**src/rtl/ccg_resp_pkg.sv**
```systemverilog
// Shared types and constants for the response-side MISR collector
// and the MISR step function.
package ccg_resp_pkg;

    typedef enum logic [1:0] {
        ST_IDLE    = 2'd0,
        ST_COLLECT = 2'd1,
        ST_CHECK   = 2'd2,
        ST_DONE    = 2'd3
    } state_e;

    localparam logic [15:0] DEF_POLY = 16'h1021;
    localparam logic [15:0] DEF_SEED = 16'h0000;
    localparam int          ONES_W   = 16;

endpackage

```
**src/rtl/ccg_misr_step.sv**
```systemverilog
// Combinational single-step MISR update: shift left, fold POLY on carry-out,
// then XOR in the zero-extended response.
module ccg_misr_step #(
    parameter int SIG_W = 16,
    parameter int OUT_W = 15
) (
    input  logic [SIG_W-1:0] sig_i,
    input  logic [OUT_W-1:0] resp_i,
    input  logic [SIG_W-1:0] poly_i,
    output logic [SIG_W-1:0] sig_o
);

    logic [SIG_W-1:0] resp_ext_s;

    // next signature from current signature and one response vector
    always_comb begin
        resp_ext_s              = '0;
        resp_ext_s[OUT_W-1:0]   = resp_i;
        sig_o = {sig_i[SIG_W-2:0], 1'b0}
              ^ (sig_i[SIG_W-1] ? poly_i : {SIG_W{1'b0}})
              ^ resp_ext_s;
    end

endmodule

```
**src/rtl/ccg_resp_misr.sv**
```systemverilog
// Response collector: compacts 2^IN_W circuit responses into a MISR and
// compares against a golden signature. Optional macro CCG_RESP_ONES_EN adds ones_cnt.
module ccg_resp_misr
    import ccg_resp_pkg::*;
#(
    parameter int               IN_W  = 4,
    parameter int               OUT_W = 15,
    parameter int               SIG_W = 16,
    parameter logic [SIG_W-1:0] POLY  = SIG_W'(DEF_POLY),
    parameter logic [SIG_W-1:0] SEED  = SIG_W'(DEF_SEED)
) (
    input  logic              clk,
    input  logic              rst,
    input  logic              start,
    input  logic              resp_valid,
    output logic              resp_ready,
    input  logic [OUT_W-1:0]  resp_data,
    input  logic [SIG_W-1:0]  exp_sig,
    output logic [IN_W-1:0]   vec_idx,
    output logic [SIG_W-1:0]  sig,
    output logic              done,
    output logic              pass,
    output logic [ONES_W-1:0] ones_cnt
);

    state_e           state_q, state_d;
    logic [SIG_W-1:0] sig_q, sig_d, sig_step_s;
    logic [IN_W-1:0]  idx_q, idx_d;
    logic             pass_q, pass_d;
    logic             ready_q, done_q;

    ccg_misr_step #(
        .SIG_W (SIG_W),
        .OUT_W (OUT_W)
    ) u_step (
        .sig_i  (sig_q),
        .resp_i (resp_data),
        .poly_i (POLY),
        .sig_o  (sig_step_s)
    );

`ifdef CCG_RESP_ONES_EN
    logic [ONES_W-1:0] ones_q, ones_d;
    logic [ONES_W:0]   ones_sum_s;

    function automatic logic [ONES_W-1:0] popcnt(input logic [OUT_W-1:0] v);
        logic [ONES_W-1:0] c;
        c = '0;
        for (int i = 0; i < OUT_W; i++) begin
            c = c + ONES_W'(v[i]);
        end
        return c;
    endfunction

    // widened sum so saturation can see the carry
    always_comb begin
        ones_sum_s = {1'b0, ones_q} + {1'b0, popcnt(resp_data)};
    end

    assign ones_cnt = ones_q;
`else
    assign ones_cnt = '0;
`endif

    // next-state and datapath updates
    always_comb begin
        state_d = state_q;
        sig_d   = sig_q;
        idx_d   = idx_q;
        pass_d  = pass_q;
`ifdef CCG_RESP_ONES_EN
        ones_d  = ones_q;
`endif
        case (state_q)
            ST_IDLE, ST_DONE: begin
                if (start) begin
                    state_d = ST_COLLECT;
                    sig_d   = SEED;
                    idx_d   = '0;
                    pass_d  = 1'b0;
`ifdef CCG_RESP_ONES_EN
                    ones_d  = '0;
`endif
                end else begin
                    state_d = state_q;
                end
            end
            ST_COLLECT: begin
                if (resp_valid) begin
                    sig_d = sig_step_s;
                    idx_d = idx_q + IN_W'(1);
`ifdef CCG_RESP_ONES_EN
                    ones_d = ones_sum_s[ONES_W] ? {ONES_W{1'b1}} : ones_sum_s[ONES_W-1:0];
`endif
                    if (idx_q == {IN_W{1'b1}}) begin
                        state_d = ST_CHECK;
                    end else begin
                        state_d = ST_COLLECT;
                    end
                end else begin
                    state_d = ST_COLLECT;
                end
            end
            ST_CHECK: begin
                pass_d  = (sig_q == exp_sig);
                state_d = ST_DONE;
            end
            default: begin
                state_d = ST_IDLE;
            end
        endcase
    end

    // state and output registers; done lags entry to DONE by one cycle
    always_ff @(posedge clk) begin
        if (rst) begin
            state_q <= ST_IDLE;
            sig_q   <= SEED;
            idx_q   <= '0;
            pass_q  <= 1'b0;
            ready_q <= 1'b0;
            done_q  <= 1'b0;
`ifdef CCG_RESP_ONES_EN
            ones_q  <= '0;
`endif
        end else begin
            state_q <= state_d;
            sig_q   <= sig_d;
            idx_q   <= idx_d;
            pass_q  <= pass_d;
            ready_q <= (state_d == ST_COLLECT);
            done_q  <= (state_q == ST_DONE) && (state_d == ST_DONE);
`ifdef CCG_RESP_ONES_EN
            ones_q  <= ones_d;
`endif
        end
    end

    assign resp_ready = ready_q;
    assign vec_idx    = idx_q;
    assign sig        = sig_q;
    assign done       = done_q;
    assign pass       = pass_q;

endmodule

```
**config.mk**
```make
export PLATFORM = asap7
export DESIGN_NAME = ccg_resp_misr
export DESIGN_NICKNAME = d
export VERILOG_FILES = /design/src/rtl/ccg_resp_pkg.sv /design/src/rtl/ccg_misr_step.sv /design/src/rtl/ccg_resp_misr.sv
export SDC_FILE = /design/constraint.sdc
export NUM_CORES = 1
export LEC_CHECK = 0
export CAP_MARGIN = 20
export CELL_PAD_IN_SITES_DETAIL_PLACEMENT = 1
export CELL_PAD_IN_SITES_GLOBAL_PLACEMENT = 1
export CORE_ASPECT_RATIO = 0.6
export CORE_MARGIN = 1.5
export CORE_UTILIZATION = 50
export CORNER = BC
export DETAILED_ROUTE_END_ITERATION = 10
export DONT_BUFFER_PORTS = 1
export GPL_ROUTABILITY_DRIVEN = 0
export PLACE_DENSITY_LB_ADDON = 0.1
export SKIP_LAST_GASP = 1
export SLEW_MARGIN = 20
export SYNTH_ARGS = -nofsm -noshare
export SYNTH_HDL_FRONTEND = slang
export SYNTH_SLANG_ARGS = --single-unit
```
**constraint.sdc**
```tcl
# times in ps, capacitances in fF
create_clock -name clk -period 450 [get_ports clk]
set_input_delay 67.5 -clock clk [delete_from_list [all_inputs] [get_ports clk]]
set_output_delay 67.5 -clock clk [all_outputs]
set_load 1 [all_outputs]
```
==> results of run 1 <==
==> layer usage <==
layer	up-vias	track usage [%]	share of wire [%]
M5	0	3.777	11
M3	120	11.16	37
M2	843	14.30	40
M4	46	3.861	11
M7	-	0	0
M6	0	0	0
M1	622	-	-
==> sequential cells by signal, summed over array words and instances (netlist names) <==
register    count
sig            16
vec_idx         4
state_q         2
done            1
pass            1
resp_ready      1
==> metrics by stage <==
stage | util (%) | hold slack [ps]
after floorplan | - | 41.76
after global placement | 52.54 | 46.86
after detailed placement | 52.54 | 47.15
after CTS | 53.16 | 21.98
after global routing | 53.16 | 20.03
final | 53.16 | 20.57
==> power groups by stage <==
stage / Clock (uW) / Combinational [uW] / Sequential, uW
floorplan: 0 / 39.1 / 93.3
global placement: 0 / 31.9 / 94.7
detailed placement: 0 / 32.2 / 94.8
CTS: 38.8 / 32.4 / 91.5
global route: 40.9 / 34.0 / 91.9
finish: 37.8 / 32.4 / 91.5
==> cell type report <==
class | instances | share of cell area [%]
Tie cell | 16 | 2.812
Inverter | 31 | 5.682
Sequential cell | 25 | 29.29
Multi-Input combinational cell | 122 | 56.59
Clock buffer | 4 | 1.172
Tap cell | 38 | 4.452
==> logic make-up (layout without fill, tap and decap cells) <==
| logic type | after synthesis | count (layout) | synth area share [%] |
|---|---|---|---|
| simple gates | 60 | 60 | 22.17 |
| flops | 25 | 25 | 28.87 |
| other cells | 1 | 16 | 0.1732 |
| fa+ha+maj | 2 | 2 | 1.039 |
| buf+inv | 58 | 35 | 15.18 |
| xor+xnor | 26 | 26 | 16.63 |
| compound gates | 34 | 34 | 15.94 |
==> worst max-delay path by stage <==
stage                       to  cells after the start  slack (ps)  startpoint
CTS                 vec_idx[0]                      1         268  vec_idx[0]
global route        vec_idx[0]                      1         263  vec_idx[0]
finish              vec_idx[0]                      1         270  vec_idx[0]
floorplan                 pass                      4         281  exp_sig[5]
global placement    state_q[1]                      4         278  resp_valid
detailed placement  state_q[1]                      4         276  resp_valid
==> cells in the mapped netlist, types with 3 or more instances <==
cell type	number	area, um^2
OR3x1	31	2.712
DFFHQNx1	25	7.290
AO22x1	4	0.5249
OR4x1	6	0.6124
NAND2x1	12	1.050
XNOR2x2	17	2.726
NOR2x1	3	0.2624
OR5x1	3	0.3499
XOR2x2	7	1.123
BUFx6f	6	0.8748
BUFx2	20	1.458
AOI21x1	20	2.333
INVx1	29	1.268
==> metrics.txt, run 1 <==
slowest CP cell=DFFHQNx1; Worst Setup Path Type=reg2out; Slew @ Worst Pin=66.11 ps; commonest non-fill, non-tap cell in the layout=OR3x1; clk sinks=25; critical path cell sequence=INVx1; R2R Setup Slk=273 ps; filler cell count=334; M4 WL=63 um; H-tree levels=1; Rows=19; worst hold path type=in2reg; M3 WL post-DR=208 um; hold wc startpoint=rst; IO Port Bufs=0; Avg Inst Size Synth=0.1226 um^2; ys flop type=DFFHQNx1; PnR worst setup slack=269.7 ps; grt ovf=0; die area=103.5 um^2; finished layout cell area=24.89 um^2; CTS tree=done; final hold vios=0; wire length on M2=222 um; Clock transition at path regs=32 ps; share of cells above drive strength 1=19.19%; vias per cell=6.911; Multi-input gate area=14.08 um^2; # setup viols final=0; Power Density=6496 nW/um^2; WL/cell=2.360 um; Worst VDD drop=1.544 mV; reg-to-reg critical path startpoint=state_q[0]; Pre-Repair DR Iteration Count=2; Clk pwr share=23.4%; Reg-to-Reg End=sig[8]; largest net degree at the start of global routing=32; Post-DP HPWL=450.3 um; FF/Latch Area=7.290 um^2; CP max FO=6; wirelength, routed=557 um; Peak Freq=5545 MHz; part of the power in registers=56.6%; initial cell density of the core=53.94%; Area Growth Syn to Fin=-1.445%; final worst-path cycle share=40.08%; Synth async-reset ratio=0%; Yosys reg bits=25; Ys Warns=1; max_cap viols=0; RSZ-0062 raised after global routing=false; TNS Setup=0 ps; CTS root buf=BUFx2; Leakage=0.01498 uW; Die Wd=12.17 um; total power=161.7 uW; Vias=1631; Top Family by Delay on Critical Path=flip-flops; Hold Path Cell Cnt=1; Setup crit end kind=output port; Iteration-0 DRC Markers=15; final cell count without fillers=236; sw power=44.97 uW; Switching Fraction=27.82%; Die H=8.504 um; I/O pin cnt=74; Bufs and invs on worst path=1; Clk Latency, worst-skew pair=38 ps; core area=46.82 um^2; total CTS buffers=3; Cell Area, Synth=25.25 um^2; vias in the first global route=1634; Resize count post-CTS=0; minimum clock period=180.3 ps; register area share after synthesis=28.87%; Worst EP required=383 ps; Setup Skew=4.178 ps; setup bufs post-CTS=0; Synth Instances=206; hold endpoint=sig[13]; commonest non-fill, non-tap cells in the layout=OR3x1, INVx1, DFFHQNx1, AOI21x1, XNOR2x2; combinational power share=20.0%; DP Cell Count=232; Int Pwr=116.7 uW; Total Routing Usage GR=6.674%; path depth of the worst reg2reg path=4; ANT cells=0; Routed Antenna Nets=0; Placement Setup Slack=276.3 ps; outcome=finished clean; Max transition margin=79.34%; residual DRC count=0; Layout Nets=234; CP arrival=113 ps; startpoint types=flop; DP Area=24.60 um^2; clk buf depth=2; Slew Viols, Final=0; critical path's largest stage delay=55 ps; global-route wire length before repair=869 um; Post-CTS Hold Buffers=0; Synth cell types=29
Power figures use the tool's default switching activity.
==> inputs of run 2 (changes only) <==
Settings changed: CORE_UTILIZATION 50 to 47.
Clock period 450 ps to 180 ps, I/O delays scaled along.
==> metrics.txt, run 2 (synthesis results as in run 1) <==
total CTS buffers=3 (unchanged); IO Port Bufs=0 (unchanged); clk buf depth=2 (unchanged); residual DRC count=0 (unchanged); Post-DP HPWL=458.8 um (+1.9%); clk sinks=25 (unchanged); die area=108.1 um^2 (+4.4%); CP arrival=194 ps (+82 ps); Setup Skew=3.339 ps (-0.8397 ps); WHS=2.998 ps (-17.57 ps); final worst-path cycle share=93.71%; critical path's largest stage delay=60 ps (+6 ps); Vias=1664 (+2.0%); startpoint types=flop; Die H=8.677 um (+2.0%); critical path cell sequence=INVx4 -> AND3x4 -> OR3x1 -> AOI21x1; outcome=finished clean; Max transition margin=65.81% (-14 points); wire length on M2=214 um (-3.6%); max_cap viols=0 (unchanged); Rows=20 (+1); Worst Setup Path Type=reg2reg; Top Family by Delay on Critical Path=simple AND/OR/NAND/NOR gates; worst hold path type=in2reg; RSZ-0062 raised after global routing=false; initial cell density of the core=49.49% (-4.5 points); TNS Setup=0 ps (unchanged); final cell count without fillers=243 (+3.0%); CTS tree=done; Slew @ Worst Pin=109.4 ps (+43.28 ps); vias in the first global route=1656 (+1.3%); Worst EP required=206 ps (-177 ps); Clk Latency, worst-skew pair=38 ps (about the same); final hold vios=0 (unchanged); Routed Antenna Nets=0 (unchanged); # setup viols final=0 (unchanged); commonest non-fill, non-tap cell in the layout=OR3x1; grt ovf=0 (unchanged); Peak Freq=5929 MHz; setup bufs post-CTS=0 (unchanged); Bufs and invs on worst path=1 (unchanged); slowest CP cell=DFFHQNx1; wirelength, routed=570 um (+2.3%); share of cells above drive strength 1=21.18% (+2.0 points); I/O pin cnt=74 (unchanged); Area Growth Syn to Fin=0.4023%; Leakage=0.01543 uW (+3.0%); Layout Nets=239 (+2.1%); CP max FO=31 (+25); Iteration-0 DRC Markers=34 (+19); CTS root buf=BUFx2; total power=414.6 uW (+160%); largest net degree at the start of global routing=32 (unchanged); max reg flops=16 (unchanged); Power Density=16350 nW/um^2 (+150%); Clock transition at path regs=33 ps (about the same); Setup crit end kind=flop; commonest non-fill, non-tap cells in the layout=OR3x1, INVx1, DFFHQNx1, AOI21x1, XNOR2x2; Die Wd=12.46 um (+2.4%); H-tree levels=1 (unchanged); core area=51.03 um^2 (+9.0%); ANT cells=0 (unchanged); vias per cell=6.848 (-0.92%); Core Util, Final=49.69% (-3.5 points); M3 WL post-DR=223 um (+7.2%); Slew Viols, Final=0 (unchanged); WL/cell=2.346 um (-0.61%); M4 WL=80 um (+27%); DP Cell Count=237 (+2.2%); minimum clock period=168.7 ps; Pre-Repair DR Iteration Count=3 (+1); global-route wire length before repair=884 um (+1.7%); Resize count post-CTS=0 (unchanged); Total Routing Usage GR=6.363% (-0.31 points); Worst VDD drop=4.669 mV (+200%)
## run 2: tightest hold or removal path, delay by kind of cell
kind	cells	cell delay, ps
simple gates	1	12
buf+inv	2	16
## run 2: area by class of cell
class | instances | area (um^2)
repair buffers | 5 | 0.4082
flip-flops and latches | 25 | 7.290
multi-input cells | 122 | 14.08
tie cells | 16 | 0.6998
fillers | 369 | 25.68
well taps | 40 | 1.166
inverters | 31 | 1.414
clock buffers | 4 | 0.2916
## run 2: final timing paths
kind / endpoint / slack (ps) / startpoint / cells after the start
max: vec_idx[0] / 11 / state_q[0] / 4
min: done / 3 / start / 3
max reg2reg: vec_idx[0] / 11 / state_q[0] / 4
min reg2reg: pass / 47 / pass / 2
## run 2: metal layers
metal	vias to the layer above	global-route usage [%]
M1	632	-
M2	859	14.28
M3	126	10.63
M4	45	3.553
M5	2	3.202
M6	0	0
M7	-	0
## run 2: what timing repair did
item	4_1_cts	5_1_grt
hold buffers	2	0
setup endpoints to repair	0	0
endpoints found under the hold margin	24	0
## run 2: power breakdown
group | switching (uW) | internal, uW
clock | 66.3 | 30.0
sequential | 10.2 | 217
combinational | 43.7 | 47.0
total | 120 | 294
## run 2: per-stage QoR
stage                     cell area, um^2  worst slack [ps]
after floorplan                     25.91             29.65
after global placement              24.92             19.95
after detailed placement            24.92             16.16
after CTS                           25.35             14.80
after global routing                25.35             8.036
final                               25.35             11.33
==> inputs of run 3 (changes only) <==
Settings changed: CELL_PAD_IN_SITES_DETAIL_PLACEMENT 1 to unset, CELL_PAD_IN_SITES_GLOBAL_PLACEMENT 1 to unset, CORE_UTILIZATION 47 to 50, PLACE_DENSITY set to 0.68, PLACE_DENSITY_LB_ADDON 0.1 to unset.
==> metrics.txt, run 3 (synthesis results as in run 1) <==
PnR worst setup slack=13.66 ps (+2.331 ps); total CTS buffers=3 (unchanged); combinational power share=22.2% (+0.3 points); Setup crit end kind=flop; Post-DP HPWL=440.5 um (-4.0%); Clk pwr share=22.9% (-0.3 points); Critical Path Sink=sig[12]; M3 WL post-DR=198 um (-11%); vias per cell=6.901 (+0.78%); startpoint types=flop; Die H=8.504 um (-2.0%); Area Growth Syn to Fin=0.5180%; Int Pwr=294.7 uW (+0.11%); WL/cell=2.244 um (-4.3%); sw power=118.7 uW (-1.3%); Total Routing Usage GR=6.370% (+0.0067 points); Die Wd=12.17 um (-2.3%); CTS root buf=BUFx2; R2R Setup Slk=14 ps (+2 ps); Slew @ Worst Pin=107.5 ps (-1.900 ps); vias in the first global route=1631 (-1.5%); path depth of the worst reg2reg path=3 (-1); filler cell count=247 (-33%); wire length on M2=202 um (-5.6%); WHS=3.713 ps (+0.7155 ps); Rows=19 (-5.0%); Worst VDD drop=3.886 mV (-17%); core area=46.82 um^2 (-8.3%); M4 WL=78 um (-2.5%); Peak Freq=6012 MHz (+1.4%); CP startpoint=state_q[1]; die area=103.5 um^2 (-4.3%); largest net degree at the start of global routing=32 (unchanged); TNS Setup=0 ps (unchanged); Resize count post-CTS=0 (unchanged); H-tree levels=1 (unchanged); Iteration-0 DRC Markers=67 (+97%); residual DRC count=0 (unchanged); ANT cells=0 (unchanged); Pre-Repair DR Iteration Count=2 (-1); max reg flops=16 (unchanged); reg-to-reg critical path startpoint=state_q[1]; part of the power in registers=54.9% (about the same); Setup Skew=3.157 ps (-0.1819 ps); Hold Path Cell Cnt=3 (unchanged); outcome=finished clean; Clk Latency, worst-skew pair=37 ps (about the same); Clock transition at path regs=31 ps (about the same); Core Util, Final=54.22% (+4.5 points); RSZ-0062 raised after global routing=false; worst hold path type=in2reg; Switching Fraction=28.71% (-0.30 points); # setup viols final=0 (unchanged); CTS tree=done; Max transition margin=66.41% (+0.59 points); IO Port Bufs=0 (unchanged); Leakage=0.01557 uW (+0.91%); share of cells above drive strength 1=21.57% (+0.39 points); commonest non-fill, non-tap cell in the layout=OR3x1; commonest non-fill, non-tap cells in the layout=OR3x1, INVx1, DFFHQNx1, AOI21x1, XNOR2x2; initial cell density of the core=53.94% (+4.5 points); Placement Setup Slack=20.44 ps (+4.280 ps); Vias=1670 (+0.36%); Layout Nets=240 (+0.42%); grt ovf=0 (unchanged); Reg-to-Reg End=sig[12]; Worst Setup Path Type=reg2reg; total power=413.4 uW (-0.31%); I/O pin cnt=74 (unchanged); clk buf depth=2 (unchanged); Routed Antenna Nets=0 (unchanged); minimum clock period=166.3 ps (-2.331 ps); final hold vios=0 (unchanged); max_cap viols=0 (unchanged); wirelength, routed=543 um (-4.7%); Worst EP required=205 ps (about the same); final worst-path cycle share=92.41% (-1.3 points); Power Density=16280 nW/um^2 (-0.43%); CP max FO=31 (unchanged); CP arrival=192 ps (-3 ps); Slew Viols, Final=0 (unchanged); clk sinks=25 (unchanged); global-route wire length before repair=830 um (-6.1%)
==> run 3: changes by cell type in the layout (fill, tap and decap cells not counted), sizes merged <==
cell / previous run / this run
BUF: 9 / 10
==> run 3: what timing repair did <==
action,4_1_cts,5_1_grt
setup buffers,0,0
endpoints found under the hold margin,24,0
hold buffers,2,0
==> run 3: area by class of cell <==
class,count,area [um^2],area share [%]
multi-input combinational,122,14.08,55.49
clock buffer,4,0.2916,1.149
inverter,31,1.414,5.572
tie,16,0.6998,2.757
tap,38,1.108,4.365
timing repair buffer,6,0.4957,1.953
sequential,25,7.290,28.72
==> run 3: stage by stage <==
stage | cells | cell area (um^2)
after global placement | 236 | 24.95
final | 242 | 25.38
after CTS | 242 | 25.38
after global routing | 242 | 25.38
after floorplan | 221 | 25.91
after detailed placement | 236 | 24.95
==> run 3: critical path, stage by stage (launching register included) <==
cell and delay [ps]:
DFFHQNx1 63, AND3x4 42, OR3x1 29, AOI21x1 8
==> run 3: routing by layer <==
| layer | up-vias | track usage (%) | part of all wire (%) |
|---|---|---|---|
| M1 | 634 | - | - |
| M5 | 0 | 3.861 | 12 |
| M2 | 855 | 14.50 | 37 |
| M7 | - | 0 | 0 |
| M4 | 42 | 3.402 | 14 |
| M6 | 0 | 0 | 0 |
| M3 | 139 | 9.909 | 36 |
==> run 3: power groups by stage <==
stage          clock network [uW]  logic, uW  registers (uW)
2_1_floorplan                   0       97.7             233
3_3_place_gp                    0       84.0             235
3_5_place_dp                    0       84.5             235
4_1_cts                      94.8       91.4             227
5_1_grt                      99.5       96.1             228
6_report                     94.6       91.9             227
==> run 3: worst min-delay path by stage <==
| stage | start | slack (ps) | end |
|---|---|---|---|
| finish | start | 4 | done |
| detailed placement | rst | 25 | sig[13] |
| global placement | rst | 25 | sig[14] |
| global route | start | 4 | done |
| CTS | start | 4 | done |
| floorplan | start | 32 | done |
